==> src/rtl/seq_det_1010.sv <==
`default_nettype none
// ============================================================================
// Module   : seq_det_1010
// Brief    : Moore FSM detecting the serial pattern 1010 (overlap allowed),
//            with an optional saturating detection counter enabled by the
//            macro SEQ_DET_1010_CNT_EN.
// Revision : 1.0 - initial release
// ============================================================================
module seq_det_1010 #(
  parameter int CNT_W = 8
) (
  input  logic             clk,
  input  logic             rst,
  input  logic             x,
  output logic             z,
  output logic [2:0]       state,
  output logic [CNT_W-1:0] det_cnt
);

  localparam logic [2:0] S0 = 3'd0;
  localparam logic [2:0] S1 = 3'd1;
  localparam logic [2:0] S2 = 3'd2;
  localparam logic [2:0] S3 = 3'd3;
  localparam logic [2:0] S4 = 3'd4;

  logic [2:0] state_q;
  logic [2:0] state_d;

  always_ff @(posedge clk) begin
    if (rst) begin
      state_q <= S0;
    end else begin
      state_q <= state_d;
    end
  end

  always_comb begin
    state_d = S0;
    case (state_q)
      S0:      state_d = x ? S1 : S0;
      S1:      state_d = x ? S1 : S2;
      S2:      state_d = x ? S3 : S0;
      S3:      state_d = x ? S1 : S4;
      S4:      state_d = x ? S3 : S0;  // trailing "10" of a match starts the next one
      default: state_d = S0;
    endcase
  end

  always_comb begin
    z     = (state_q == S4);
    state = state_q;
  end

`ifdef SEQ_DET_1010_CNT_EN
  logic [CNT_W-1:0] cnt_q;
  logic [CNT_W-1:0] cnt_d;

  // S4 is only ever entered from S3, so state_d==S4 marks exactly one edge per match
  always_comb begin
    cnt_d = cnt_q;
    if ((state_d == S4) && (cnt_q != {CNT_W{1'b1}})) begin
      cnt_d = cnt_q + CNT_W'(1);
    end
  end

  always_ff @(posedge clk) begin
    if (rst) begin
      cnt_q <= '0;
    end else begin
      cnt_q <= cnt_d;
    end
  end

  assign det_cnt = cnt_q;
`else
  assign det_cnt = '0;
`endif

endmodule
`default_nettype wire

==> config.mk <==
export PLATFORM = asap7
export DESIGN_NAME = seq_det_1010
export DESIGN_NICKNAME = d
export VERILOG_FILES = /design/src/rtl/seq_det_1010.sv
export SDC_FILE = /design/constraint.sdc
export NUM_CORES = 1
export LEC_CHECK = 0
export BUFFER_PORTS_ARGS = -buffer_cell BUFx2_ASAP7_75t_R
export CORE_AREA = 1 1 5.1 5.3
export CORNER = TC
export DETAILED_ROUTE_END_ITERATION = 12
export DIE_AREA = 0 0 6.1 6.3
export GPL_TIMING_DRIVEN = 0
export MAX_ROUTING_LAYER = M5
export PLACE_DENSITY = 0.43
export RECOVER_POWER = 25
export SYNTH_ARGS = -nofsm -noshare
export SYNTH_HDL_FRONTEND = slang
export SYNTH_SLANG_ARGS = --single-unit
==> constraint.sdc <==
# times in ps, capacitances in fF
create_clock -name clk -period 280 [get_ports clk]
set_clock_uncertainty 5 [all_clocks]
set_input_delay 56 -clock clk [delete_from_list [all_inputs] [get_ports clk]]
set_output_delay 56 -clock clk [all_outputs]
set_load 0.5 [all_outputs]
Word-level counts from Yosys, hierarchy flattened
Index checks and enable logic that the tools add are counted.
W data, S select, Z words.
{ "totals": {"elab_cells": 12, "input_bits": 3, "register_bits": 3} }
{ "op_classes": {"muxes": 5, "n_reduce_logical": 2, "eq_ne": 4} }
{ "ops": {"columns": ["operator", "n"], "rows": [
  ["$pmux W3 S4", 1],
  ["$eq A3 B2 Y1 const B", 2],
  ["$mux W2", 2],
  ["$eq A3 B1 Y1 const B", 1],
  ["$eq A3 B3 Y1 const B", 1],
  ["$logic_not A3 Y1", 1],
  ["$mux W3", 1],
  ["$reduce_or A2 Y1", 1],
  ["$mux W1", 1]
]} }

Longest topological paths before layout
Gate-level depths: netlist (run 1).
{ "depth": {"depth_word": 3, "ltp_mapped": 3, "mapped_depth_nobuf": 3} }

Worst setup path before layout (run 1)
OpenSTA, ideal clock, no wires.
{ "synth_timing": {"kind": "register to register", "start": "register state_q[1], in the netlist state[1]", "end": "register state_q[1], in the netlist state[1]", "path_slack_ps": 119.8, "stages_incl_launch_ff": 4, "required_time_ps": 255.3, "arrival_ps": 135.5, "synth_period_minus_slack_ps": 160.2, "cell_sequence": "DFFHQNx1 -> INVx3 -> AND4x1 -> OA31x2"} }
{ "synth_between": {"elab_chain_cells": 3, "elab_cells_between_ends": 7, "classes_between": "eq/ne: 4; mux: 1; reduce/logical: 2"} }
{ "synth_lines": {"columns": ["element", "line", "text"], "rows": [
  ["start, declared", "26", "logic [2:0] state_q;"],
  ["start signal, assigned", "33", "state_q <= state_d;"],
  ["$eq A3 B3 Y1 or $eq A3 B2 Y1 (tied branches)", "39", "case (state_q)"],
  ["$reduce_or A2 Y1 (no source line)", null, null],
  ["$pmux W3 S4 *", "39", null]
]} }
Every way passes the cells marked *; elsewhere a longest branch is shown, timed or not.
A chain may end at the register's enable or synchronous reset.

Worst setup path after layout (run 1)
{ "layout_timing": {"start": "register state_q[2], in the netlist state[2]", "end": "output z"} }
{ "layout_between": {"elab_chain_cells": 1} }
{ "layout_lines": {"columns": ["element", "line", "text"], "rows": [
  ["$eq A3 B3 Y1", "50", "z = (state_q == S4);"],
  ["end, declared", "15", "output logic z,"]
]} }
No other way between the ends.

==> run_results.csv, run 1 <==
group,metric,value,unit
hold_path,hold_path_startpoint,"x",
pwr,peakVddDrop,1.683,mV
worst_setup_path,r2r_slack,118,ps
sta,finalCriticalPeriod,221.4,ps
worst_setup_path,arrival,160,ps
worst_setup_path,r2r_cells,3,
finish,largest_register_ffs,3,
worst_setup_path,crit_path_start_kind,"flip-flop",
sta,setup_tns,0,ps
drt,ant_nets,0,
cts,cts_root_buf,"BUFx2",
cts,cts_max_level,1,
cts,ctsHoldBuffers,0,
worst_setup_path,reg2reg_from,"state[0]",
placed_design,gp_congestion,0.4882,
logic_synthesis,yosys_warnings,1,
logic_synthesis,synth_area_leaders,"DFFHQNx1, BUFx2, AND4x1, INVx3, OA31x2",
global_routing,grt_max_degree,7,
run,drv_cap,0,
worst_setup_path,max_stage_delay,66,ps
sta,fmax,4516,MHz
worst_setup_path,r2r_end,"state[1]",
drt,drc,0,
sta,maxSlewHeadroom,0.8148,
worst_setup_path,cpMaxStageDelayCell,"DFFHQNx1",
hold_path,whs_path_depth,2,
sta,worst_pin_slew,59.25,ps
pwr,p_per_area,8504,nW/um2
logic_synthesis,synth_flop_cell,"DFFHQNx1",
logic_synthesis,syn_area_per_cell,0.1065,um2
cts,cts_tree,"done",
floorplanning,boundaryPins,15,
floorplanning,die_w,6.100,um
global_routing,grt_pass1_wl,92,um
worst_setup_path,crit_family,"flip-flops",
global_routing,grt_pass1_vias,254,
logic_synthesis,synth_top_area_cell,"DFFHQNx1",
outcome,status,"finished clean",
worst_setup_path,cp_num_buf_inv,2,
worst_setup_path,crit_type,"flip-flop to output pin",
sta,setup_viol,0,
logic_synthesis,synth_top_area_share,0.3158,
worst_setup_path,cp.depth,3,
worst_setup_path,crit_required,219,ps
logic_synthesis,synthArstFlopShare,0,
drt,avgRoutedWirePerCell,0.7671,um
cts,cts_resized,0,
placed_design,portBuffers,6,
pwr,power.total,0.00003980,W
cts,postCtsSetupBuffers,0,
cts,cts_max_path_buffers,2,
cts,clk_pin_slew,10,ps
sta,fin_crit_sh,0.7908,
finish,final_nets,47,
logic_synthesis,synth.most_common_cell,"BUFx2",
worst_setup_path,path_cells,"INVx3, AND3x1, BUFx2",
floorplanning,die_area,38.43,um2
floorplanning,rows,15,
drt,routed_wl,56,um
floorplanning,coreArea,16.40,um2
logic_synthesis,yosysSeqAreaShare,0.3158,
sta,finalHoldViolCount,0,
drt,drt-pass1-iter-count,2,
floorplanning,die_h,6.300,um
sta,slew_viol_final,0,
logic_synthesis,syn_inst,26,
sta,rsz0062_at_grt,"no",
global_routing,gr-usage-all-layers,0.02701,
logic_synthesis,yosys_register_bits,3,
drt,avgViaCountPerCell,3.384,
logic_synthesis,syn_area,2.770,um2
global_routing,grt_overflow,0,
sta,holdWs,40.69,ps
finish,diodes,0,
drt,vias,247,
finish,syn_to_final_growth,68.96,%
logic_synthesis,synth_top_cells_by_count,"BUFx2, AND4x1, DFFHQNx1, INVx3",
cts,clk_latency,34,ps
logic_synthesis,yosysUniqueCellTypes,11,
cts,numCtsBuffers,3,
worst_setup_path,cp-end-kind,"output pin",
hold_path,hp-class,"primary input to flip-flop",
floorplanning,start_util,0.1689,
drt,drtIter0Drc,4,
finish,drive_gt1_frac,0.5349,
hold_path,hold_path_end,"state[0]",
cts,clkSinkCount,3,
worst_setup_path,cp_max_fo,4,
pwr,p_leak,3.868,nW
metrics by stage:
stage	cells	instance area, um2	worst slack (ps)	utilization
after global routing	73	4.680	53.92	0.2853
after detailed placement	69	4.389	97.42	0.2676
after floorplan	33	3.076	119.8	-
after CTS	73	4.680	58.07	0.2853
final	73	4.680	58.57	0.2853
after global placement	69	4.389	96.06	0.2676
cells by family (layout without fill, tap and decap cells):
logic type	count (synthesis)	in the layout	share of synthesized area
AOI/OAI and AO/OA	2	2	0.1105
other	1	8	0.01579
and+or+nand+nor	6	6	0.2158
DFF	3	3	0.3158
buffers and inverters	14	24	0.3421
layer usage:
layer  GRT usage  vias to the layer above  wire [um]
M7             -                        -          0
M6             -                        0          0
M5       0.02067                        0          6
M4       0.01950                       12          6
M3       0.02929                       18         23
M2       0.03677                      115         19
M1             -                      102          -
placed cells by master (no fill, tap or decap):
cell	synthesis	layout
AND3x1	2	2
AND4x1	3	3
AO21x1	1	1
BUFx2	8	18
DFFHQNx1	3	3
INVx1	2	2
INVx2	1	1
INVx3	3	3
OA31x2	1	1
OR5x1	1	1
TIELOx1	1	8
area by class of cell:
type | count | area (um2)
multi-input combinational | 8 | 0.9040
timing repair buffer | 6 | 0.4374
tap | 30 | 0.8748
sequential | 3 | 0.8748
inverter | 6 | 0.3645
clock buffer | 4 | 0.2916
fill | 90 | 11.72
tie | 8 | 0.3499
buffer | 8 | 0.5832
worst register-to-register path, stage by stage (launching register included):
cell	delay, ps
DFFHQNx1	70
INVx3	15
AND4x1	32
OA31x2	27
worst max-delay path by stage:
stage	start	to	slack [ps]
2_1_floorplan	state[1]	state[1]	120
5_1_grt	state[1]	z	54
3_5_place_dp	state[2]	z	97
6_report	state[2]	z	59
3_3_place_gp	state[2]	z	96
4_1_cts	state[2]	z	58
where the power goes:
part	total [W]	leakage (nW)	internal (W)	switching [W]
Clock	0.0000210	0.273	0.0000142	0.00000677
Combinational	0.00000478	2.93	0.00000287	0.00000191
Sequential	0.0000140	0.668	0.0000132	0.000000808
Note: power is estimated with default switching activity, not from simulation.
==> run 2: changes to the inputs <==
--- a/config.mk
+++ b/config.mk
@@ -5,6 +5,7 @@
 export SDC_FILE = /design/constraint.sdc
 export NUM_CORES = 1
 export LEC_CHECK = 0
+export ABC_AREA = 1
 export BUFFER_PORTS_ARGS = -buffer_cell BUFx2_ASAP7_75t_R
 export CORE_AREA = 1 1 5.1 5.3
 export CORNER = TC
@@ -12,7 +13,7 @@
 export DIE_AREA = 0 0 6.1 6.3
 export GPL_TIMING_DRIVEN = 0
 export MAX_ROUTING_LAYER = M5
-export PLACE_DENSITY = 0.43
+export PLACE_DENSITY = 0.47
 export RECOVER_POWER = 25
 export SYNTH_ARGS = -nofsm -noshare
 export SYNTH_HDL_FRONTEND = slang
==> constraint.sdc (replaced) <==
# times in ps, capacitances in fF
create_clock -name clk -period 200 [get_ports clk]
set_clock_uncertainty 5 [all_clocks]
set_input_delay 40 -clock clk [delete_from_list [all_inputs] [get_ports clk]]
set_output_delay 40 -clock clk [all_outputs]
set_load 0.5 [all_outputs]
==> run 2 against run 1 <==
Non-clock buffer count increased by 4. Sequential cell count unchanged. Design area increased by 15%. Synthesized cell count increased by 12%. Highest routed layer unchanged. Combinational power increased by 120%. Critical path type unchanged. Total power increased by 47%. Largest cell class unchanged. Via count increased by 7.3%. Sequential power increased by 37%. Area after synthesis increased by 12%. Cell count increased by 9.6%.
==> run_results.csv, run 2 <==
group,metric,value,unit
worst_setup_path,crit_type,"flip-flop to output pin",
hold_path,whs_path_depth,3,
drt,drc,0,
cts,numCtsBuffers,3,
floorplanning,rows,15,
floorplanning,die_area,38.43,um2
worst_setup_path,cp_max_fo,2,
logic_synthesis,yosysSeqAreaShare,0.2817,
placed_design,gp_congestion,0.4850,
pwr,p_leak,4.772,nW
logic_synthesis,synth_top_cells_by_count,"BUFx2, DFFHQNx1, INVx1, INVx2",
sta,slew_viol_final,0,
pwr,power_frac_clock,0.493,
logic_synthesis,syn_area_per_cell,0.1071,um2
global_routing,grt_pass1_vias,252,
placed_design,dp_slack,23.72,ps
worst_setup_path,path_cells,"NAND2x2, NOR2x2, BUFx2",
global_routing,gr-usage-all-layers,0.02626,
placed_design,portBuffers,6,
logic_synthesis,synthSimpleGateAreaFrac,0.3427,
pwr,combPwrFrac,0.180,
finish,final_nets,54,
drt,ant_nets,0,
pwr,power.total,0.00005848,W
outcome,status,"finished clean",
logic_synthesis,syn_area,3.106,um2
worst_setup_path,max_stage_delay,59,ps
worst_setup_path,crit_required,155,ps
sta,holdWs,32.04,ps
placed_design,dp_hpwl,49.40,um
logic_synthesis,synth.most_common_cell,"BUFx2",
finish,final_common_cell,"BUFx2",
pwr,p_per_area,10870,nW/um2
drt,routed_wl,58,um
floorplanning,boundaryPins,15,
finish,drive_gt1_frac,0.6000,
drt,drtIter0Drc,0,
finish,layoutNonFillerInstCount,80,
finish,diodes,0,
logic_synthesis,yosysUniqueCellTypes,13,
sta,fin_ws,5.937,ps
logic_synthesis,synthAdderAreaFrac,0,
floorplanning,start_util,0.1894,
sta,finalHoldViolCount,0,
logic_synthesis,synth_flop_cell,"DFFHQNx1",
worst_setup_path,arrival,149,ps
run,drv_cap,0,
cts,cts_tree,"done",
floorplanning,die_w,6.100,um
logic_synthesis,yosys_warnings,1,
drt,avgRoutedWirePerCell,0.7250,um
logic_synthesis,synth_top_area_share,0.2817,
worst_setup_path,crit_path_start_kind,"flip-flop",
drt,vias,265,
logic_synthesis,synth_comb_area_leader,"simple AND/OR/NAND/NOR gates",
sta,setup_viol,0,
sta,finalCriticalPeriod,194.1,ps
cts,clkSinkCount,3,
cts,cts_max_path_buffers,2,
floorplanning,die_h,6.300,um
logic_synthesis,syn_inst,29,
drt,avgViaCountPerCell,3.313,
logic_synthesis,synth_area_leaders,"DFFHQNx1, BUFx2, OAI21x1, AND2x2, INVx2",
pwr,p_sw_frac,0.2455,
cts,cts_max_level,1,
placed_design,placed_cells,72,
cts,clk_pin_slew,9,ps
pwr,intPower,0.00004412,W
sta,rsz0062_at_grt,"no",
global_routing,grt_overflow,0,
logic_synthesis,synth-compound-area-share,0.07512,
finish,most-common-layout-cells,"BUFx2, TIELOx1, BUFx3, INVx2, INVx1",
worst_setup_path,r2r_cells,4,
floorplanning,coreArea,16.40,um2
logic_synthesis,synthArstFlopShare,0,
hold_path,hp-class,"primary input to flip-flop",
worst_setup_path,cpMaxStageDelayCell,"DFFHQNx1",
sta,setup_tns,0,ps
drt,drt-pass1-iter-count,1,
cts,ctsHoldBuffers,0,
sta,worst_pin_slew,41.67,ps
sta,fmax,5153,MHz
pwr,sequentialPowerShare,0.328,
cts,clk_latency,34,ps
global_routing,grt_pass1_wl,90,um
logic_synthesis,synth_xor_area_frac,0,
pwr,peakVddDrop,1.592,mV
sta,fin_crit_sh,0.9703,
worst_setup_path,cp-end-kind,"output pin",
logic_synthesis,synth_top_area_cell,"DFFHQNx1",
finish,largest_register_ffs,3,
cts,cts_root_buf,"BUFx2",
global_routing,grt_max_degree,6,
finish,syn_to_final_growth,73.21,%
logic_synthesis,yosys_register_bits,3,
pwr,switching_power,0.00001436,W
sta,maxSlewHeadroom,0.8698,
==> run 2: area by class of cell <==
type	instances	area [um2]
Multi-Input combinational cell	11	1.298
Timing Repair Buffer	10	0.7873
Clock buffer	4	0.2916
Inverter	6	0.3062
Tie cell	8	0.3499
Buffer	8	0.5832
Fill cell	103	11.02
Sequential cell	3	0.8894
Tap cell	30	0.8748
==> run 2: power by group through the flow <==
stage	logic, W	clock network (W)	registers (W)
6_report	0.0000105	0.0000288	0.0000192
5_1_grt	0.0000111	0.0000305	0.0000192
4_1_cts	0.0000103	0.0000294	0.0000192
3_5_place_dp	0.00000866	0	0.0000199
3_3_place_gp	0.00000863	0	0.0000200
2_1_floorplan	0.00000697	0	0.0000199
==> run 2: final timing paths <==
path	endpoint	slack (ps)	from
max	z	6	state[0]
min	state[2]	32	x
max reg2reg	state[2]	31	state[0]
min reg2reg	state[2]	76	state[2]
==> run 2: layer usage <==
| metal | vias to the layer above | track usage | routed length, um |
|---|---|---|---|
| M2 | 122 | 0.03677 | 23 |
| M6 | 0 | - | 0 |
| M5 | 0 | 0.02067 | 4 |
| M1 | 111 | - | - |
| M7 | - | - | 0 |
| M4 | 10 | 0.01950 | 9 |
| M3 | 22 | 0.02685 | 20 |
==> run 2: critical path: cells and delay by family (launching register included) <==
| kind | cells | cell delay [ps] |
|---|---|---|
| buffers and inverters | 1 | 21 |
| DFF | 1 | 59 |
| and+or+nand+nor | 2 | 35 |
==> run 2: logic make-up (layout without fill, tap and decap cells) <==
family	count (synthesis)	after routing
buffers and inverters	14	28
AND/OR/NAND/NOR	9	9
flip-flops	3	3
AO/OA/AOI/OAI	2	2
other	1	8
==> run 2: repair_timing <==
item / in CTS / in global routing
setup endpoints to repair: 1 / 1
resized for setup: 0 / 1
pin swaps: 0 / 1
gates cloned: 0 / 0
setup buffers: 3 / 1
==> run 2: per-stage QoR <==
stage	area, um2	utilization
detailed placement	4.724	0.2880
finish	5.380	0.3280
global placement	4.724	0.2880
global route	5.380	0.3280
floorplan	3.412	-
CTS	5.278	0.3218
==> run 3: changes to the inputs <==
--- a/config.mk
+++ b/config.mk
@@ -9,12 +9,12 @@
 export BUFFER_PORTS_ARGS = -buffer_cell BUFx2_ASAP7_75t_R
 export CORE_AREA = 1 1 5.1 5.3
 export CORNER = TC
+export CTS_BUF_LIST = BUFx4_ASAP7_75t_R
 export DETAILED_ROUTE_END_ITERATION = 12
 export DIE_AREA = 0 0 6.1 6.3
 export GPL_TIMING_DRIVEN = 0
 export MAX_ROUTING_LAYER = M5
 export PLACE_DENSITY = 0.47
-export RECOVER_POWER = 25
 export SYNTH_ARGS = -nofsm -noshare
 export SYNTH_HDL_FRONTEND = slang
 export SYNTH_SLANG_ARGS = --single-unit
==> run 3 against run 2 <==
The flow now finishes with violations (negative setup slack). Total power is 27% higher. Cell count is 3.8% higher. Clock power is 53% higher. Combinational power is 7% higher. Critical path type unchanged.
==> run_results.csv, run 3 (same netlist as run 2, synthesis figures left out) <==
group,metric,value,unit
cts,numCtsBuffers,3,
global_routing,gr-usage-all-layers,0.02851,
worst_setup_path,cpMaxStageDelayCell,"DFFHQNx1",
cts,cts_max_level,1,
cts,ctsHoldBuffers,0,
sta,rsz0062_at_grt,"yes",
sta,finalCriticalPeriod,202.2,ps
pwr,peakVddDrop,2.133,mV
worst_setup_path,crit_path_start_kind,"flip-flop",
finish,diodes,0,
worst_setup_path,crit_required,155,ps
drt,vias,282,
placed_design,gp_congestion,0.4850,
sta,fin_ws,-2.246,ps
cts,clk_pin_slew,10,ps
outcome,violations,"negative setup slack",
worst_setup_path,path_cells,"NAND2x2, NOR2x2, BUFx3",
pwr,p_leak,5.760,nW
sta,maxSlewHeadroom,0.8841,
floorplanning,die_h,6.300,um
cts,cts_tree,"done",
run,drv_cap,0,
worst_setup_path,crit_type,"flip-flop to output pin",
drt,drc,0,
drt,avgViaCountPerCell,3.398,
finish,fillers,99,
drt,avgRoutedWirePerCell,0.7470,um
drt,drt-pass1-iter-count,1,
drt,ant_nets,0,
drt,routed_wl,62,um
placed_design,portBuffers,6,
floorplanning,boundaryPins,15,
floorplanning,start_util,0.1894,
finish,register_area,0.8894,um2
finish,most-common-layout-cells,"BUFx2, BUFx3, TIELOx1, BUFx4, INVx1",
sta,fin_crit_sh,1.011,
drt,drtIter0Drc,0,
sta,holdWs,22.08,ps
hold_path,hp-class,"primary input to flip-flop",
finish,largest_register_ffs,3,
worst_setup_path,arrival,157,ps
worst_setup_path,cp_num_buf_inv,1,
finish,drive_gt1_frac,0.6226,
outcome,status,"complete, but fails checks",
finish,final_nets,57,
cts,cts_root_buf,"BUFx4",
cts,clkSinkCount,3,
floorplanning,die_area,38.43,um2
floorplanning,rows,15,
global_routing,grt_pass1_wl,98,um
worst_setup_path,crit_family,"flip-flops",
global_routing,grt_overflow,0,
finish,syn_to_final_growth,87.30,%
floorplanning,die_w,6.100,um
floorplanning,coreArea,16.40,um2
placed_design,dp_hpwl,49.40,um
placed_design,dp_slack,23.72,ps
sta,worst_pin_slew,37.09,ps
worst_setup_path,cp_max_fo,2,
cts,clk_latency,44,ps
pwr,p_per_area,12810,nW/um2
worst_setup_path,cp-end-kind,"output pin",
sta,finalHoldViolCount,0,
global_routing,grt_pass1_vias,275,
sta,slew_viol_final,0,
worst_setup_path,max_stage_delay,59,ps
sta,fmax,4944,MHz
finish,final_common_cell,"BUFx2",
finish,multi_input_area,1.298,um2
global_routing,grt_max_degree,4,
sta,setup_viol,2,
cts,cts_max_path_buffers,2,
-- run 3: cell count changes in the layout (fill, tap and decap cells not counted), sizes merged --
cell,delta
BUF,+3
-- run 3: through the flow --
step / instances / utilization / instance area (um2) / TNS [ps] / total power (W)
after floorplan: 36 / - / 3.412 / 0 / 0.00002684
after global placement: 72 / 0.2880 / 4.724 / 0 / 0.00002858
after detailed placement: 72 / 0.2880 / 4.724 / 0 / 0.00002860
after CTS: 82 / 0.3484 / 5.715 / -6.399 / 0.00007497
after global routing: 83 / 0.3547 / 5.817 / -14.88 / 0.00007687
final: 83 / 0.3547 / 5.817 / -4.398 / 0.00007451
-- run 3: final timing paths --
| kind | startpoint | to | slack (ps) | cells after the start |
|---|---|---|---|---|
| worst max-delay path | state[1] | z | -2 | 3 |
| worst min-delay path | x | state[2] | 22 | 3 |
| worst min register to register | state[1] | state[2] | 84 | 3 |
| worst max register to register | state[0] | state[2] | 28 | 4 |
-- run 3: final cells by class --
cell class	count	share of cell area
well taps	30	0.1504
repair buffers	13	0.1880
tie cells	8	0.06015
clock buffers	4	0.07018
plain buffers	8	0.1003
flip-flops and latches	3	0.1529
multi-input cells	11	0.2231
inverters	6	0.05514
-- run 3: timing repair --
item / in CTS / in global routing
endpoints found under the setup margin: 2 / 3
setup buffers: 6 / 1
resized for setup: 4 / 1
pin swaps: 1 / 1
-- run 3: worst min-delay path, delay by kind of cell --
| kind | cells | cell delay (ps) |
|---|---|---|
| and+or+nand+nor | 2 | 29 |
| buffers and inverters | 1 | 15 |
-- run 3: power breakdown --
| part | internal, W | switching (W) |
|---|---|---|
| clock network | 0.0000353 | 0.00000889 |
| logic | 0.00000620 | 0.00000503 |
| registers | 0.0000185 | 0.000000620 |
| total | 0.0000600 | 0.0000145 |
-- run 3: metal layers --
layer  GRT usage  wire length [um]  vias to the layer above
M7             -                 0                        -
M6             -                 0                        0
M5       0.02067                 4                        0
M4       0.02064                 9                       10
M3       0.03336                24                       20
M2       0.03677                23                      135
M1             -                 -                      117
